--- config.mk ---
export PLATFORM = asap7
export DESIGN_NAME = parity_frame_rx
export DESIGN_NICKNAME = d
export VERILOG_FILES = /design/src/rtl/parity_rx_pkg.sv /design/src/rtl/parity_calc8.sv /design/src/rtl/parity_frame_rx.sv
export SDC_FILE = /design/constraint.sdc
export NUM_CORES = 1
export LEC_CHECK = 0
export BUFFER_PORTS_ARGS = -buffer_cell BUFx3_ASAP7_75t_R
export CELL_PAD_IN_SITES_DETAIL_PLACEMENT = 0
export CELL_PAD_IN_SITES_GLOBAL_PLACEMENT = 1
export CORE_ASPECT_RATIO = 0.5
export CORE_MARGIN = 2.5
export CORE_UTILIZATION = 50
export CORNER = TC
export DETAILED_ROUTE_END_ITERATION = 10
export HOLD_SLACK_MARGIN = 5.0
export PLACE_DENSITY_LB_ADDON = 0.1
export SLEW_MARGIN = 30
export SYNTH_ARGS = -nofsm -noshare
export SYNTH_HDL_FRONTEND = slang
export SYNTH_HIERARCHICAL = 1
export SYNTH_MINIMUM_KEEP_SIZE = 0
export SYNTH_SLANG_ARGS = --single-unit
export TNS_END_PERCENT = 10
--- constraint.sdc ---
# times in ps, capacitances in fF
create_clock -name clk -period 470 [get_ports clk]
set_input_delay 23.5 -clock clk [delete_from_list [all_inputs] [get_ports clk]]
set_output_delay 23.5 -clock clk [all_outputs]
set_load 3 [all_outputs]
--- src/rtl/parity_rx_pkg.sv ---
// parity_rx_pkg: shared state encoding and line-level constants for the parity frame receiver.
package parity_rx_pkg;

    typedef enum logic [2:0] {IDLE, START, DATA, PARITY, STOP} state_e;

    localparam int   DATA_BITS   = 8;
    localparam logic START_LEVEL = 1'b0;
    localparam logic STOP_LEVEL  = 1'b1;
    localparam logic IDLE_LEVEL  = 1'b1;

endpackage

--- src/rtl/parity_calc8.sv ---
// parity_calc8: even-parity bit of a byte (XOR of all eight bits).
module parity_calc8 (
    input  logic [7:0] data_i,
    output logic       parity_o
);

    assign parity_o = ^data_i;

endmodule

--- src/rtl/parity_frame_rx.sv ---
// parity_frame_rx: start/8 data/even parity/stop deserializer with a one-entry
// valid/ready output register carrying parity and framing error flags.
module parity_frame_rx
    import parity_rx_pkg::*;
#(
    parameter int CLKS_PER_BIT = 16
) (
    input  logic       clk,
    input  logic       reset,
    input  logic       rxLine,
    output logic [7:0] outData,
    output logic       outValid,
    input  logic       outReady,
    output logic       outParityError,
    output logic       outFrameError,
    output logic       overrun,
    output logic       busy
);

    localparam int           CW   = $clog2(CLKS_PER_BIT);
    localparam logic [CW-1:0] MID  = CW'(CLKS_PER_BIT / 2 - 1);
    localparam logic [CW-1:0] LAST = CW'(CLKS_PER_BIT - 1);

    state_e          state_q;
    logic            sync1_q, sync2_q;
    logic [CW-1:0]   cnt_q;
    logic [2:0]      bit_q;
    logic [7:0]      shift_q;
    logic            par_q;
    logic [7:0]      data_q;
    logic            valid_q, perr_q, ferr_q, ovr_q, busy_q;
    logic            data_par, line, done, can_load;

    parity_calc8 u_calc (
        .data_i  (shift_q),
        .parity_o(data_par)
    );

    assign line     = sync2_q;
    assign done     = (state_q == STOP) && (cnt_q == LAST);
    // The held byte may be replaced in the same cycle it is accepted.
    assign can_load = !valid_q || outReady;

    always_ff @(posedge clk) begin
        if (reset) begin
            state_q <= IDLE;
            sync1_q <= IDLE_LEVEL;
            sync2_q <= IDLE_LEVEL;
            cnt_q   <= '0;
            bit_q   <= '0;
            shift_q <= '0;
            par_q   <= 1'b0;
            data_q  <= '0;
            valid_q <= 1'b0;
            perr_q  <= 1'b0;
            ferr_q  <= 1'b0;
            ovr_q   <= 1'b0;
            busy_q  <= 1'b0;
        end else begin
            sync1_q <= rxLine;
            sync2_q <= sync1_q;
            ovr_q   <= 1'b0;
            cnt_q   <= (state_q == IDLE || cnt_q == LAST) ? '0 : cnt_q + CW'(1);
            if (valid_q && outReady)
                valid_q <= 1'b0;
            if (done && can_load) begin
                data_q  <= shift_q;
                perr_q  <= data_par ^ par_q;
                ferr_q  <= line != STOP_LEVEL;
                valid_q <= 1'b1;
            end else if (done) begin
                ovr_q <= 1'b1;
            end
            case (state_q)
                IDLE: if (line == START_LEVEL) begin
                    cnt_q   <= '0;
                    state_q <= START;
                    busy_q  <= 1'b1;
                end
                START: if (cnt_q == MID) begin
                    cnt_q   <= '0;
                    state_q <= (line == START_LEVEL) ? DATA : IDLE;
                    busy_q  <= line == START_LEVEL;
                end
                DATA: if (cnt_q == LAST) begin
                    shift_q <= {line, shift_q[7:1]};
                    bit_q   <= bit_q + 3'd1;
                    if (bit_q == 3'(DATA_BITS - 1)) begin
                        bit_q   <= '0;
                        state_q <= PARITY;
                    end
                end
                PARITY: if (cnt_q == LAST) begin
                    par_q   <= line;
                    state_q <= STOP;
                end
                STOP: if (cnt_q == LAST) begin
                    state_q <= IDLE;
                    busy_q  <= 1'b0;
                end
                default: begin
                    state_q <= IDLE;
                    busy_q  <= 1'b0;
                end
            endcase
        end
    end

    assign outData        = data_q;
    assign outValid       = valid_q;
    assign outParityError = perr_q;
    assign outFrameError  = ferr_q;
    assign overrun        = ovr_q;
    assign busy           = busy_q;

endmodule

--- asap7_excerpts/config.mk ---
# Some lines of asap7/config.mk
# The design's config.mk overrides what is set with ?=.
export DONT_USE_CELLS          = *x1p*_ASAP7* *xp*_ASAP7*
export DONT_USE_CELLS          += SDF* ICG*
export PLACE_DENSITY ?= 0.60
export MIN_ROUTING_LAYER       ?= M2
export MIN_CLK_ROUTING_LAYER   ?= M4
export MAX_ROUTING_LAYER       ?= M7
--- asap7_excerpts/tech.lef ---
# Some lines of asap7/lef/asap7_tech_1x_201209.lef
LAYER M2
  TYPE ROUTING ;
  DIRECTION HORIZONTAL ;
  WIDTH 0.018 ;
  PITCH 0.045 0.036 ;
END M2
LAYER M3
  TYPE ROUTING ;
  DIRECTION VERTICAL ;
  PITCH 0.036 ;
  WIDTH 0.018 ;
END M3
LAYER M4
  TYPE ROUTING ;
  DIRECTION HORIZONTAL ;
  PITCH 0.048 ;
  WIDTH 0.024 ;
END M4
LAYER M5
  TYPE ROUTING ;
  DIRECTION VERTICAL ;
  PITCH 0.048 ;
  WIDTH 0.024 ;
END M5
LAYER M6
  TYPE ROUTING ;
  DIRECTION HORIZONTAL ;
  PITCH 0.064 ;
  WIDTH 0.032 ;
END M6
LAYER M7
  TYPE ROUTING ;
  DIRECTION VERTICAL ;
  PITCH 0.064 ;
  WIDTH 0.032 ;
  TYPE ROUTING ;
  DIRECTION VERTICAL ;
END M7
# Some lines of asap7/lef/asap7sc7p5t_28_R_1x_220121a.lef
SITE asap7sc7p5t
  CLASS CORE ;
  SIZE 0.054 BY 0.270 ;
END asap7sc7p5t
--- asap7_excerpts/setRC.tcl ---
# Some lines of asap7/setRC.tcl
# Resistance in kohm and capacitance in fF, per um of wire. Final timing uses extracted values instead.
set_layer_rc -layer M2 -resistance 4.62311E-02 -capacitance 1.84542E-01
set_layer_rc -layer M3 -resistance 3.63251E-02 -capacitance 1.53955E-01
set_layer_rc -layer M4 -resistance 2.03083E-02 -capacitance 1.89434E-01
set_layer_rc -layer M5 -resistance 1.93005E-02 -capacitance 1.71593E-01
set_layer_rc -layer M6 -resistance 1.18619E-02 -capacitance 1.76146E-01
set_layer_rc -layer M7 -resistance 1.25311E-02 -capacitance 1.47030E-01
set_wire_rc -signal -resistance 3.23151E-02 -capacitance 1.73323E-01
set_wire_rc -clock -resistance 5.13971E-02 -capacitance 1.44549E-01
--- asap7_excerpts/cells.lib ---
/* Parts of the Liberty data used for synthesis and timing (excerpt, values as in the source).
   Cells: for some kinds of gate, the type with the most total area after synthesis of the first
   run. Some cells of the worst setup path after layout of the first run are included. Some of that
   path's arcs have their delay table, with only the index points near the path's slews and loads.
   The other tables are samples, cut to their first index points. All files have the units and
   conditions of the first. Other cells, attributes and tables are omitted. */
/* asap7/lib/NLDM/asap7sc7p5t_INVBUF_RVT_TT_nldm_220122.lib.gz */
library (asap7sc7p5t_INVBUF_RVT_TT_nldm_211120) {
  delay_model : table_lookup;
  capacitive_load_unit (1,ff);
  leakage_power_unit : "1pW";
  time_unit : "1ps";
  voltage_unit : "1V";
  nom_temperature : 25;
  nom_voltage : 0.7;
  operating_conditions (PVT_0P7V_25C) {
    process : 1;
    temperature : 25;
    voltage : 0.7;
  }
  cell (INVx1_ASAP7_75t_R) {
    area : 0.04374;
    leakage_power () {
      value : 51.1588;
    }
    pin (Y) {
      direction : output;
      function : "!A";
    }
    pin (A) {
      direction : input;
      capacitance : 0.619928;
    }
  }
}
/* asap7/lib/NLDM/asap7sc7p5t_OA_RVT_TT_nldm_211120.lib.gz */
library (asap7sc7p5t_OA_RVT_TT_nldm_211120) {
  lu_table_template (delay_template_7x7_x1) {
    variable_1 : input_net_transition;
    variable_2 : total_output_net_capacitance;
  }
  cell (OA211x2_ASAP7_75t_R) {
    area : 0.11664;
    leakage_power () {
      value : 158.446;
    }
    pin (Y) {
      direction : output;
      function : "(A1 * B * C) + (A2 * B * C)";
      timing () {
        related_pin : "A2";
        timing_sense : positive_unate;
        timing_type : combinational;
        cell_rise (delay_template_7x7_x1) {
          index_1 ("40, 80, 160");
          index_2 ("1.44, 2.88");
          values ( \
            "35.6082, 39.7212", \
            "43.3734, 47.622", \
            "53.8112, 58.2052" \
          );
        }
      }
    }
    pin (A1) {
      direction : input;
      capacitance : 0.488092;
    }
    pin (A2) {
      direction : input;
      capacitance : 0.516908;
    }
    pin (B) {
      direction : input;
      capacitance : 0.393812;
    }
    pin (C) {
      direction : input;
      capacitance : 0.404454;
    }
  }
}
/* asap7/lib/NLDM/asap7sc7p5t_SEQ_RVT_TT_nldm_220123.lib */
library (asap7sc7p5t_SEQ_RVT_TT_nldm_220123) {
  lu_table_template (delay_template_7x7) {
    variable_1 : input_net_transition;
    variable_2 : total_output_net_capacitance;
  }
  power_lut_template (passive_power_template_7x1) {
    variable_1 : input_transition_time;
  }
  cell (DFFHQNx1_ASAP7_75t_R) {
    area : 0.2916;
    leakage_power () {
      value : 229.737;
    }
    pin (QN) {
      direction : output;
      function : "IQN";
      timing () {
        related_pin : "CLK";
        timing_sense : non_unate;
        timing_type : rising_edge;
        cell_fall (delay_template_7x7) {
          index_1 ("10, 20, 40");
          index_2 ("2.88, 5.76");
          values ( \
            "60.6831, 73.1098", \
            "63.9543, 76.3841", \
            "69.5821, 82.014" \
          );
        }
      }
    }
    pin (CLK) {
      direction : input;
      capacitance : 0.474736;
      internal_power () {
        when : "(!D * !QN)";
        fall_power (passive_power_template_7x1) {
          index_1 ("5, 10, 20");
          values ( \
            "0.573837, 0.570405, 0.564506" \
          );
        }
      }
    }
    pin (D) {
      direction : input;
      capacitance : 0.558822;
    }
    ff (IQN,IQNN) {
      clocked_on : "CLK";
      next_state : "!D";
    }
  }
}
/* asap7/lib/NLDM/asap7sc7p5t_SIMPLE_RVT_TT_nldm_211120.lib.gz */
library (asap7sc7p5t_SIMPLE_RVT_TT_nldm_211120) {
  lu_table_template (delay_template_7x7_x1) {
    variable_1 : input_net_transition;
    variable_2 : total_output_net_capacitance;
  }
  cell (NOR2x1_ASAP7_75t_R) {
    area : 0.08748;
    pin (Y) {
      direction : output;
      function : "(!A * !B)";
      timing () {
        related_pin : "B";
        timing_sense : negative_unate;
        timing_type : combinational;
        cell_rise (delay_template_7x7_x1) {
          index_1 ("40, 80");
          index_2 ("2.88, 5.76, 11.52");
          values ( \
            "27.8606, 39.4473, 61.8779", \
            "36.3008, 51.8688, 75.5422" \
          );
        }
      }
    }
    pin (A) {
      direction : input;
      capacitance : 1.00136;
    }
    pin (B) {
      direction : input;
      capacitance : 1.01718;
    }
  }
  cell (OR3x1_ASAP7_75t_R) {
    area : 0.08748;
    leakage_power () {
      value : 98.7865;
    }
    pin (Y) {
      direction : output;
      function : "(A) + (B) + (C)";
    }
    pin (A) {
      direction : input;
      capacitance : 0.591509;
    }
    pin (B) {
      direction : input;
      capacitance : 0.553062;
    }
    pin (C) {
      direction : input;
      capacitance : 0.553348;
    }
  }
  cell (OR4x1_ASAP7_75t_R) {
    area : 0.10206;
    pin (Y) {
      direction : output;
      function : "(A) + (B) + (C) + (D)";
      timing () {
        related_pin : "B";
        timing_sense : positive_unate;
        timing_type : combinational;
        cell_fall (delay_template_7x7_x1) {
          index_1 ("40, 80");
          index_2 ("2.88, 5.76");
          values ( \
            "52.866, 63.899", \
            "60.4896, 71.8317" \
          );
        }
      }
      timing () {
        related_pin : "D";
        timing_sense : positive_unate;
        timing_type : combinational;
        cell_fall (delay_template_7x7_x1) {
          index_1 ("40, 80");
          index_2 ("5.76, 11.52, 23.04");
          values ( \
            "64.6341, 84.3385, 122.039", \
            "70.0989, 89.9795, 127.712" \
          );
        }
      }
    }
    pin (A) {
      direction : input;
      capacitance : 0.596175;
    }
    pin (B) {
      direction : input;
      capacitance : 0.551855;
    }
    pin (C) {
      direction : input;
      capacitance : 0.547777;
    }
    pin (D) {
      direction : input;
      capacitance : 0.567232;
    }
  }
}
Cells and area after synthesis of the first run, for the excerpt's cell types
{"cell": "DFFHQNx1", "count": 34, "total_area_um2": 9.914}
{"cell": "OA211x2", "count": 23, "total_area_um2": 2.683}
{"cell": "OR3x1", "count": 15, "total_area_um2": 1.312}
{"cell": "INVx1", "count": 28, "total_area_um2": 1.225}
{"cell": "OR4x1", "count": 5, "total_area_um2": 0.510}
{"cell": "NOR2x1", "count": 4, "total_area_um2": 0.350}
{"cell": "types not in the excerpt (18)", "count": 61, "total_area_um2": 6.590}
{"cell": "all cells", "count": 170, "total_area_um2": 22.584}

Slew, load and delay along the final worst setup path of the first run
With extracted wires. A load is pins plus wire; the timer also models wire resistance, so a delay can differ from the table's value at that load.
{"block": "layout_launch", "path_kind": "register -> register", "launch_clk_at_ps": 49.4}
{"cell": "DFFHQNx1", "arc": "CLK->QN", "edges": "rise->fall", "wire_delay_in_ps": 0.0, "input_transition_ps": 29.0, "load_fF": 5.29, "cell_delay_ps": 76.7, "out_arrival_ps": 126.1}
{"cell": "OR4x1", "arc": "B->Y", "edges": "fall->fall", "wire_delay_in_ps": 0.4, "input_transition_ps": 52.2, "load_fF": 4.33, "cell_delay_ps": 60.6, "out_arrival_ps": 187.1}
{"cell": "OR4x1", "arc": "D->Y", "edges": "fall->fall", "wire_delay_in_ps": 0.4, "input_transition_ps": 40.7, "load_fF": 9.40, "cell_delay_ps": 75.8, "out_arrival_ps": 263.3}
{"cell": "NOR2x1", "arc": "B->Y", "edges": "fall->rise", "wire_delay_in_ps": 2.4, "input_transition_ps": 77.8, "load_fF": 6.59, "cell_delay_ps": 54.2, "out_arrival_ps": 319.9}
{"cell": "OA211x2", "arc": "A2->Y", "edges": "rise->rise", "wire_delay_in_ps": 1.1, "input_transition_ps": 74.0, "load_fF": 0.72, "cell_delay_ps": 40.1, "out_arrival_ps": 361.1}
{"block": "layout_capture", "arrival_time_ps": 361.1, "t_required_ps": 509.1, "setup_slack_ps": 148.0}

==> results_dict.tcl, run 1 <==
set metrics [dict create \
    drt-total-wl_um 354 \
    arrival_ps 361 \
    antenna_left 0 \
    min_period_ps 322 \
    status "finished, final reports clean" \
    core_um2 40.8 \
    num_antenna_cells 0 \
    post_dp_cell_area_um2 24.1 \
    grt_use_total_pct 3.17 \
    root_buffer "BUFx2" \
    powerDensity_nw_per_um2 5750 \
    htreeDepth 2 \
    critPathCaptureType "flip-flop" \
    clock_latency_ps 50 \
    slew_viol_final 0 \
    die_h_um 9.75 \
    worstHoldPathType "primary input to flip-flop" \
    crit_type "flip-flop to flip-flop" \
    route.detailed.drc 0 \
    clock.fmax_mhz 3110 \
    crit_chain "OR4x1 -> OR4x1 -> NOR2x1 -> OA211x2" \
    synth_warnings 33 \
    rsz0062_at_grt "no" \
    finalHoldViolations 0 \
    setup-tns-final_ps 0 \
    relSlewSlack_pct 49.3 \
    worstPathRequired_ps 509 \
    grt_pass1_wl_um 585 \
    cp_max_fo 13 \
    synth_top_cell_area_share_pct 43.9 \
    vias_per_cell 6.29 \
    drive_above_1_share_pct 37.2 \
    die-area_um2 141 \
    synth_top_area_cell "DFFHQNx1" \
    dpl.hpwl_um 247 \
    num_vias 1403 \
    ir_drop_mv 1.85 \
    cts_setup_buffers 0 \
    drt_first_pass_iters 2 \
    m2_length_um 154 \
    p_leak_nw 26.0 \
    ys_seq_area_share_pct 43.9 \
    cts_tree "built" \
    syn_nets 174 \
    path_common_cell "OR4x1" \
    place.gp.congestion 0.497 \
    instances_no_fill 223 \
    clkTransAtPathRegs_ps 31 \
    gr-total-overflow 0 \
    drt_iter0_drc 37 \
    syn2layout_area_growth_pct 12.0 \
    finalCritPeriodShare_pct 68.5 \
    synthesis.area_um2 22.6 \
    cts.path.max_buffers 2 \
    finalPower_mw 0.146 \
    start_util_pct 55.3 \
    cts-resized-gates 0 \
    synth.avg_cell_area_um2 0.133 \
    setup_viol 0 \
    critPathMaxStageDelay_ps 77 \
    cpMaxStageDelayCell "DFFHQNx1" \
    grt_max_degree 28 \
    synth_cell_types 24 \
    synth.ff_latch_count 34 \
    tightest_slew_ps 162 \
    top_layer "M5" \
    synth_area_leaders "DFFHQNx1 (44%), OA211x2 (12%), OR3x1 (5.8%), INVx1 (5.4%), NAND2x1 (4.6%)" \
    grt_pass1_vias 1269 \
    clock_skew_ps 4.20 \
    io_buffer_count 16 \
    row_count 16 \
    final_net_count 194 \
    dp.cells 209 \
    syn_inst 170 \
    drv_cap 0 \
    cts_made_buffers 5 \
    wl_m4_um 28 \
    hold_buffers 5 \
    fp.dieW_um 14.5 \
    ios 17 \
    clock_sinks 34 \
    start_kind "flip-flop" \
    wl_per_cell_um 1.59 \
    wl_m3_um 165 \
    stdcell_area_um2 25.3 \
]
-- synth_stat cells, drive strengths merged --
cell type  instances
OR3               15
XOR2               4
OR2                2
BUF               10
XNOR2              7
DFFHQN            34
OAI21              3
OA211             23
AND3               6
INV               28
NAND2             12
AOI21              3
OA21               3
NOR3               1
OR4                5
AO21               4
AND4               1
AND2               5
NOR2               4
-- metal layers --
layer / track usage (%) / vias up
M7: 0 / -
M6: 0 / 0
M5: 0.851 / 0
M4: 2.22 / 15
M3: 5.25 / 47
M2: 7.27 / 741
M1: - / 600
-- final timing paths --
| kind | from | end | slack [ps] | depth (start not counted) |
|---|---|---|---|---|
| setup reg to reg | cnt_q[0] | outData[5] | 148 | 4 |
| setup / recovery | cnt_q[0] | outData[5] | 148 | 4 |
| hold / removal | reset | overrun | 8 | 4 |
| hold reg to reg | sync1_q | line | 45 | 1 |
-- per-stage QoR --
stage                     setup WS, ps  hold slack, ps  utilization (%)
final                              148            8.18             62.0
after global routing               135            6.72             62.0
after CTS                          149            5.08             61.8
after detailed placement           148            40.9             59.0
after global placement             149            40.8             59.0
after floorplan                    177            20.1                -
-- worst max-delay path, delay by kind of cell, from the launching register on --
family | cells | cell delay [ps]
and+or+nand+nor | 3 | 191
DFF | 1 | 77
AOI/OAI and AO/OA | 1 | 40
-- area by class of cell --
class / count / area, µm²
fillers: 232 / 15.5
multi-input cells: 98 / 10.5
flip-flops and latches: 34 / 9.91
repair buffers: 23 / 1.92
inverters: 28 / 1.22
well taps: 32 / 0.933
clock buffers: 8 / 0.758
-- power by group --
group	internal (mW)	switching, mW
Combinational	0.00284	0.00278
Clock	0.0256	0.0277
Sequential	0.0856	0.000946
Total	0.114	0.0314
-- cells by family (layout without fill, tap and decap cells) --
group / after synthesis / count (layout) / synth area share (%)
buffers and inverters: 38 / 59 / 9.43
XOR/XNOR: 11 / 11 / 8.07
AO/OA/AOI/OAI: 36 / 36 / 17.9
flip-flops: 34 / 34 / 43.9
AND/OR/NAND/NOR: 51 / 51 / 20.7
-- state kept, by name, indices dropped and copies added, names as in the netlist --
name,flops
shift_q,8
outValid,1
outParityError,1
outFrameError,1
line,1
sync1_q,1
outData,8
busy,1
overrun,1
cnt_q,4
bit_q,3
par_q,1
state_q,3
-- layout by cell type, fill, tap and decap left out, types with 2 or more instances in the layout --
| master | synthesis | final |
|---|---|---|
| DFFHQNx1 | 34 | 34 |
| INVx1 | 28 | 28 |
| OA211x2 | 23 | 23 |
| BUFx3 | 2 | 17 |
| OR3x1 | 15 | 15 |
| NAND2x1 | 12 | 12 |
| BUFx2 | 6 | 12 |
| AND3x1 | 6 | 6 |
| OR4x1 | 5 | 5 |
| NOR2x1 | 4 | 4 |
| AO21x1 | 4 | 4 |
| AND2x2 | 4 | 4 |
| XNOR2x2 | 4 | 4 |
| AOI21x1 | 3 | 3 |
| OA21x2 | 3 | 3 |
| OAI21x1 | 3 | 3 |
| XOR2x2 | 3 | 3 |
| XNOR2x1 | 3 | 3 |
| OR2x2 | 2 | 2 |
No activity file was read; power rests on OpenSTA's default activity.
==> inputs of run 2 (changes only) <==
--- a/config.mk
+++ b/config.mk
@@ -5,12 +5,13 @@
 export SDC_FILE = /design/constraint.sdc
 export NUM_CORES = 1
 export LEC_CHECK = 0
+export ABC_AREA = 1
 export BUFFER_PORTS_ARGS = -buffer_cell BUFx3_ASAP7_75t_R
 export CELL_PAD_IN_SITES_DETAIL_PLACEMENT = 0
 export CELL_PAD_IN_SITES_GLOBAL_PLACEMENT = 1
 export CORE_ASPECT_RATIO = 0.5
 export CORE_MARGIN = 2.5
-export CORE_UTILIZATION = 50
+export CORE_UTILIZATION = 42
 export CORNER = TC
 export DETAILED_ROUTE_END_ITERATION = 10
 export HOLD_SLACK_MARGIN = 5.0
==> constraint.sdc (replaced) <==
# times in ps, capacitances in fF
create_clock -name clk -period 270 [get_ports clk]
set_input_delay 13.5 -clock clk [delete_from_list [all_inputs] [get_ports clk]]
set_output_delay 13.5 -clock clk [all_outputs]
set_load 3 [all_outputs]
==> results_dict.tcl, run 2 <==
set metrics [dict create \
    synth_cell_types 31 \
    synth_top_cell_area_share_pct 39.1 \
    fp.dieW_um 16.0 \
    synth_warnings 33 \
    combPwrFrac_pct 12.7 \
    hold_start "outReady" \
    htreeDepth 2 \
    critPathCaptureType "flip-flop" \
    grt_max_degree 24 \
    gr-total-overflow 0 \
    finalHoldViolations 0 \
    grt_use_total_pct 3.30 \
    status "finished, final reports clean" \
    post_dp_cell_area_um2 27.4 \
    cts_made_buffers 5 \
    ir_drop_mv 4.69 \
    die_h_um 10.5 \
    switching_power_mw 0.0842 \
    min_period_ps 258 \
    mostFrequentLayoutCell "INVx1" \
    start_util_pct 45.3 \
    internal_power_mw 0.206 \
    synth_top_area_cell "DFFHQNx1" \
    crit_type "flip-flop to flip-flop" \
    arrival_ps 314 \
    wl_per_cell_um 1.65 \
    place.gp.congestion 0.497 \
    tightest_slew_ps 154 \
    cp_num_cells 7 \
    yosysMostFrequentCell "INVx1" \
    synthesis.area_um2 25.3 \
    final_cell_mix "INVx1 (38), DFFHQNx1 (34), BUFx3 (21)" \
    start_kind "flip-flop" \
    grt_pass1_vias 1565 \
    ff2ff_setup_slack_ps 12 \
    synth_comb_area_leader "simple AND/OR/NAND/NOR gates" \
    die-area_um2 168 \
    synth_xor_xnor_area_share_pct 5.76 \
    drv_cap 0 \
    worstPathRequired_ps 326 \
    synth.avg_cell_area_um2 0.128 \
    powerDensity_nw_per_um2 10200 \
    synth_area_leaders "DFFHQNx1 (39%), INVx1 (6.6%), NAND2x1 (6.2%), AND3x1 (4.8%), AO21x1 (4.8%)" \
    syn2layout_area_growth_pct 13.0 \
    drt-total-wl_um 434 \
    route.detailed.drc 0 \
    clock_skew_ps 3.21 \
    synthAdderAreaFrac_pct 0 \
    syn_inst 198 \
    power_frac_clock_pct 33.2 \
    cpLargestDelayFamily "XOR/XNOR gates" \
    root_buffer "BUFx4" \
    critPathMaxStageDelay_ps 59 \
    synth.ff_latch_count 34 \
    cts_setup_buffers 0 \
    setup-tns-final_ps 0 \
    setup_viol 0 \
    rsz0062_at_grt "no" \
    num_vias 1633 \
    clock_sinks 34 \
    crit_path_end "outParityError" \
    clock_latency_ps 57 \
    drive_above_1_share_pct 29.8 \
    drt_iter0_drc 24 \
    stdcell_area_um2 28.6 \
    slew_viol_final 0 \
    synth_top_flop_cell "DFFHQNx1" \
    cts_tree "built" \
    startpoint "shift_q[7]" \
    synth_compound_area_share_pct 14.9 \
    grt_pass1_wl_um 717 \
    utilization_pct 51.1 \
    finalCritPeriodShare_pct 95.6 \
    io_buffer_count 16 \
    hold_buffers 6 \
    path_buf_inv 1 \
    synthTopCellsByCount "INVx1 (38), DFFHQNx1 (34), NAND2x1 (18), AND3x1 (14), AO21x1 (14)" \
    num_antenna_cells 0 \
    ios 17 \
    row_count 19 \
    final_net_count 228 \
    path_common_cell "XOR2x2" \
    antenna_left 0 \
    ff2ff_path_depth 7 \
    timing.rr.end "outParityError" \
    yosys.area_share.simple_pct 30.1 \
    ys_seq_area_share_pct 39.1 \
    clkTransAtPathRegs_ps 24 \
    finalPower_mw 0.291 \
    clock.fmax_mhz 3870 \
    p_leak_nw 28.1 \
    worstHoldPathType "primary input to flip-flop" \
    ys_async_sr_fraction_pct 0 \
    cp_max_fo 3 \
    drt_first_pass_iters 2 \
    cts-resized-gates 0 \
    switching_share_pct 29.0 \
    relSlewSlack_pct 51.9 \
    dpl.hpwl_um 319 \
    vias_per_cell 6.21 \
    r2r-start "shift_q[7]" \
    cts.path.max_buffers 2 \
    cpMaxStageDelayCell "DFFHQNx1" \
    seq_power_share_pct 54.2 \
    core_um2 56.0 \
    syn_nets 202 \
    hold_ws_ps 8.21 \
    crit_chain "INVx1 -> XOR2x2 -> XOR2x2 -> XOR2x1 -> XNOR2x2 -> OR4x1 -> AND3x1" \
]
==> run 2: cell count changes in the layout (fill, tap and decap cells not counted), moves of 6 or more <==
| cell | delta |
|---|---|
| OR3x1 | -13 |
| AND3x1 | +8 |
| INVx1 | +10 |
| NAND2x1 | +6 |
| AO21x1 | +10 |
| BUFx2 | -6 |
| OA211x2 | -15 |
==> run 2: kinds of logic after synthesis <==
| logic type | after synthesis |
|---|---|
| DFF | 34 |
| xor gates and xnor gates | 9 |
| AOI/OAI and AO/OA | 35 |
| and+or+nand+nor | 73 |
| buffers and inverters | 47 |
==> run 2: stage by stage <==
stage / instances / worst slack, ps
global placement: 249 / 16.2
global route: 263 / 3.37
detailed placement: 249 / 15.4
finish: 263 / 11.9
CTS: 263 / 12.1
floorplan: 198 / 21.9
==> run 2: how the worst min path moves through the flow <==
stage,endpoint,depth (start not counted)
6_report,overrun,4
5_1_grt,overrun,4
4_1_cts,overrun,4
3_5_place_dp,sync1_q,2
3_3_place_gp,sync1_q,2
2_1_floorplan,sync1_q,1
==> run 2: power groups by stage <==
stage | combinational, mW | clock, mW | sequential (mW)
4_1_cts | 0.0373 | 0.0991 | 0.157
3_5_place_dp | 0.0358 | 0 | 0.164
5_1_grt | 0.0388 | 0.104 | 0.158
2_1_floorplan | 0.0296 | 0 | 0.163
6_report | 0.0368 | 0.0964 | 0.157
3_3_place_gp | 0.0354 | 0 | 0.164
==> run 2: worst reg2reg max path: stages, from the launching register on <==
cell and delay (ps):
DFFHQNx1 59, INVx1 21, XOR2x2 30, XOR2x2 35
XOR2x1 22, XNOR2x2 36, OR4x1 38, AND3x1 17
==> run 2: layer usage <==
layer | part of all wire, % | vias to the layer above | routed length [µm] | track usage, %
M1 | - | 688 | - | -
M2 | 41 | 868 | 180 | 6.88
M3 | 47 | 58 | 203 | 6.08
M4 | 8.1 | 19 | 35 | 2.15
M5 | 3.2 | 0 | 14 | 1.01
M6 | 0 | 0 | 0 | 0
M7 | 0 | - | 0 | 0
==> run 2: final cells by class <==
type,count,area (µm²)
fillers,307,27.4
multi-input cells,117,12.8
flip-flops and latches,34,9.91
repair buffers,27,2.27
inverters,39,1.72
well taps,38,1.11
clock buffers,5,0.510
clock inverters,3,0.248
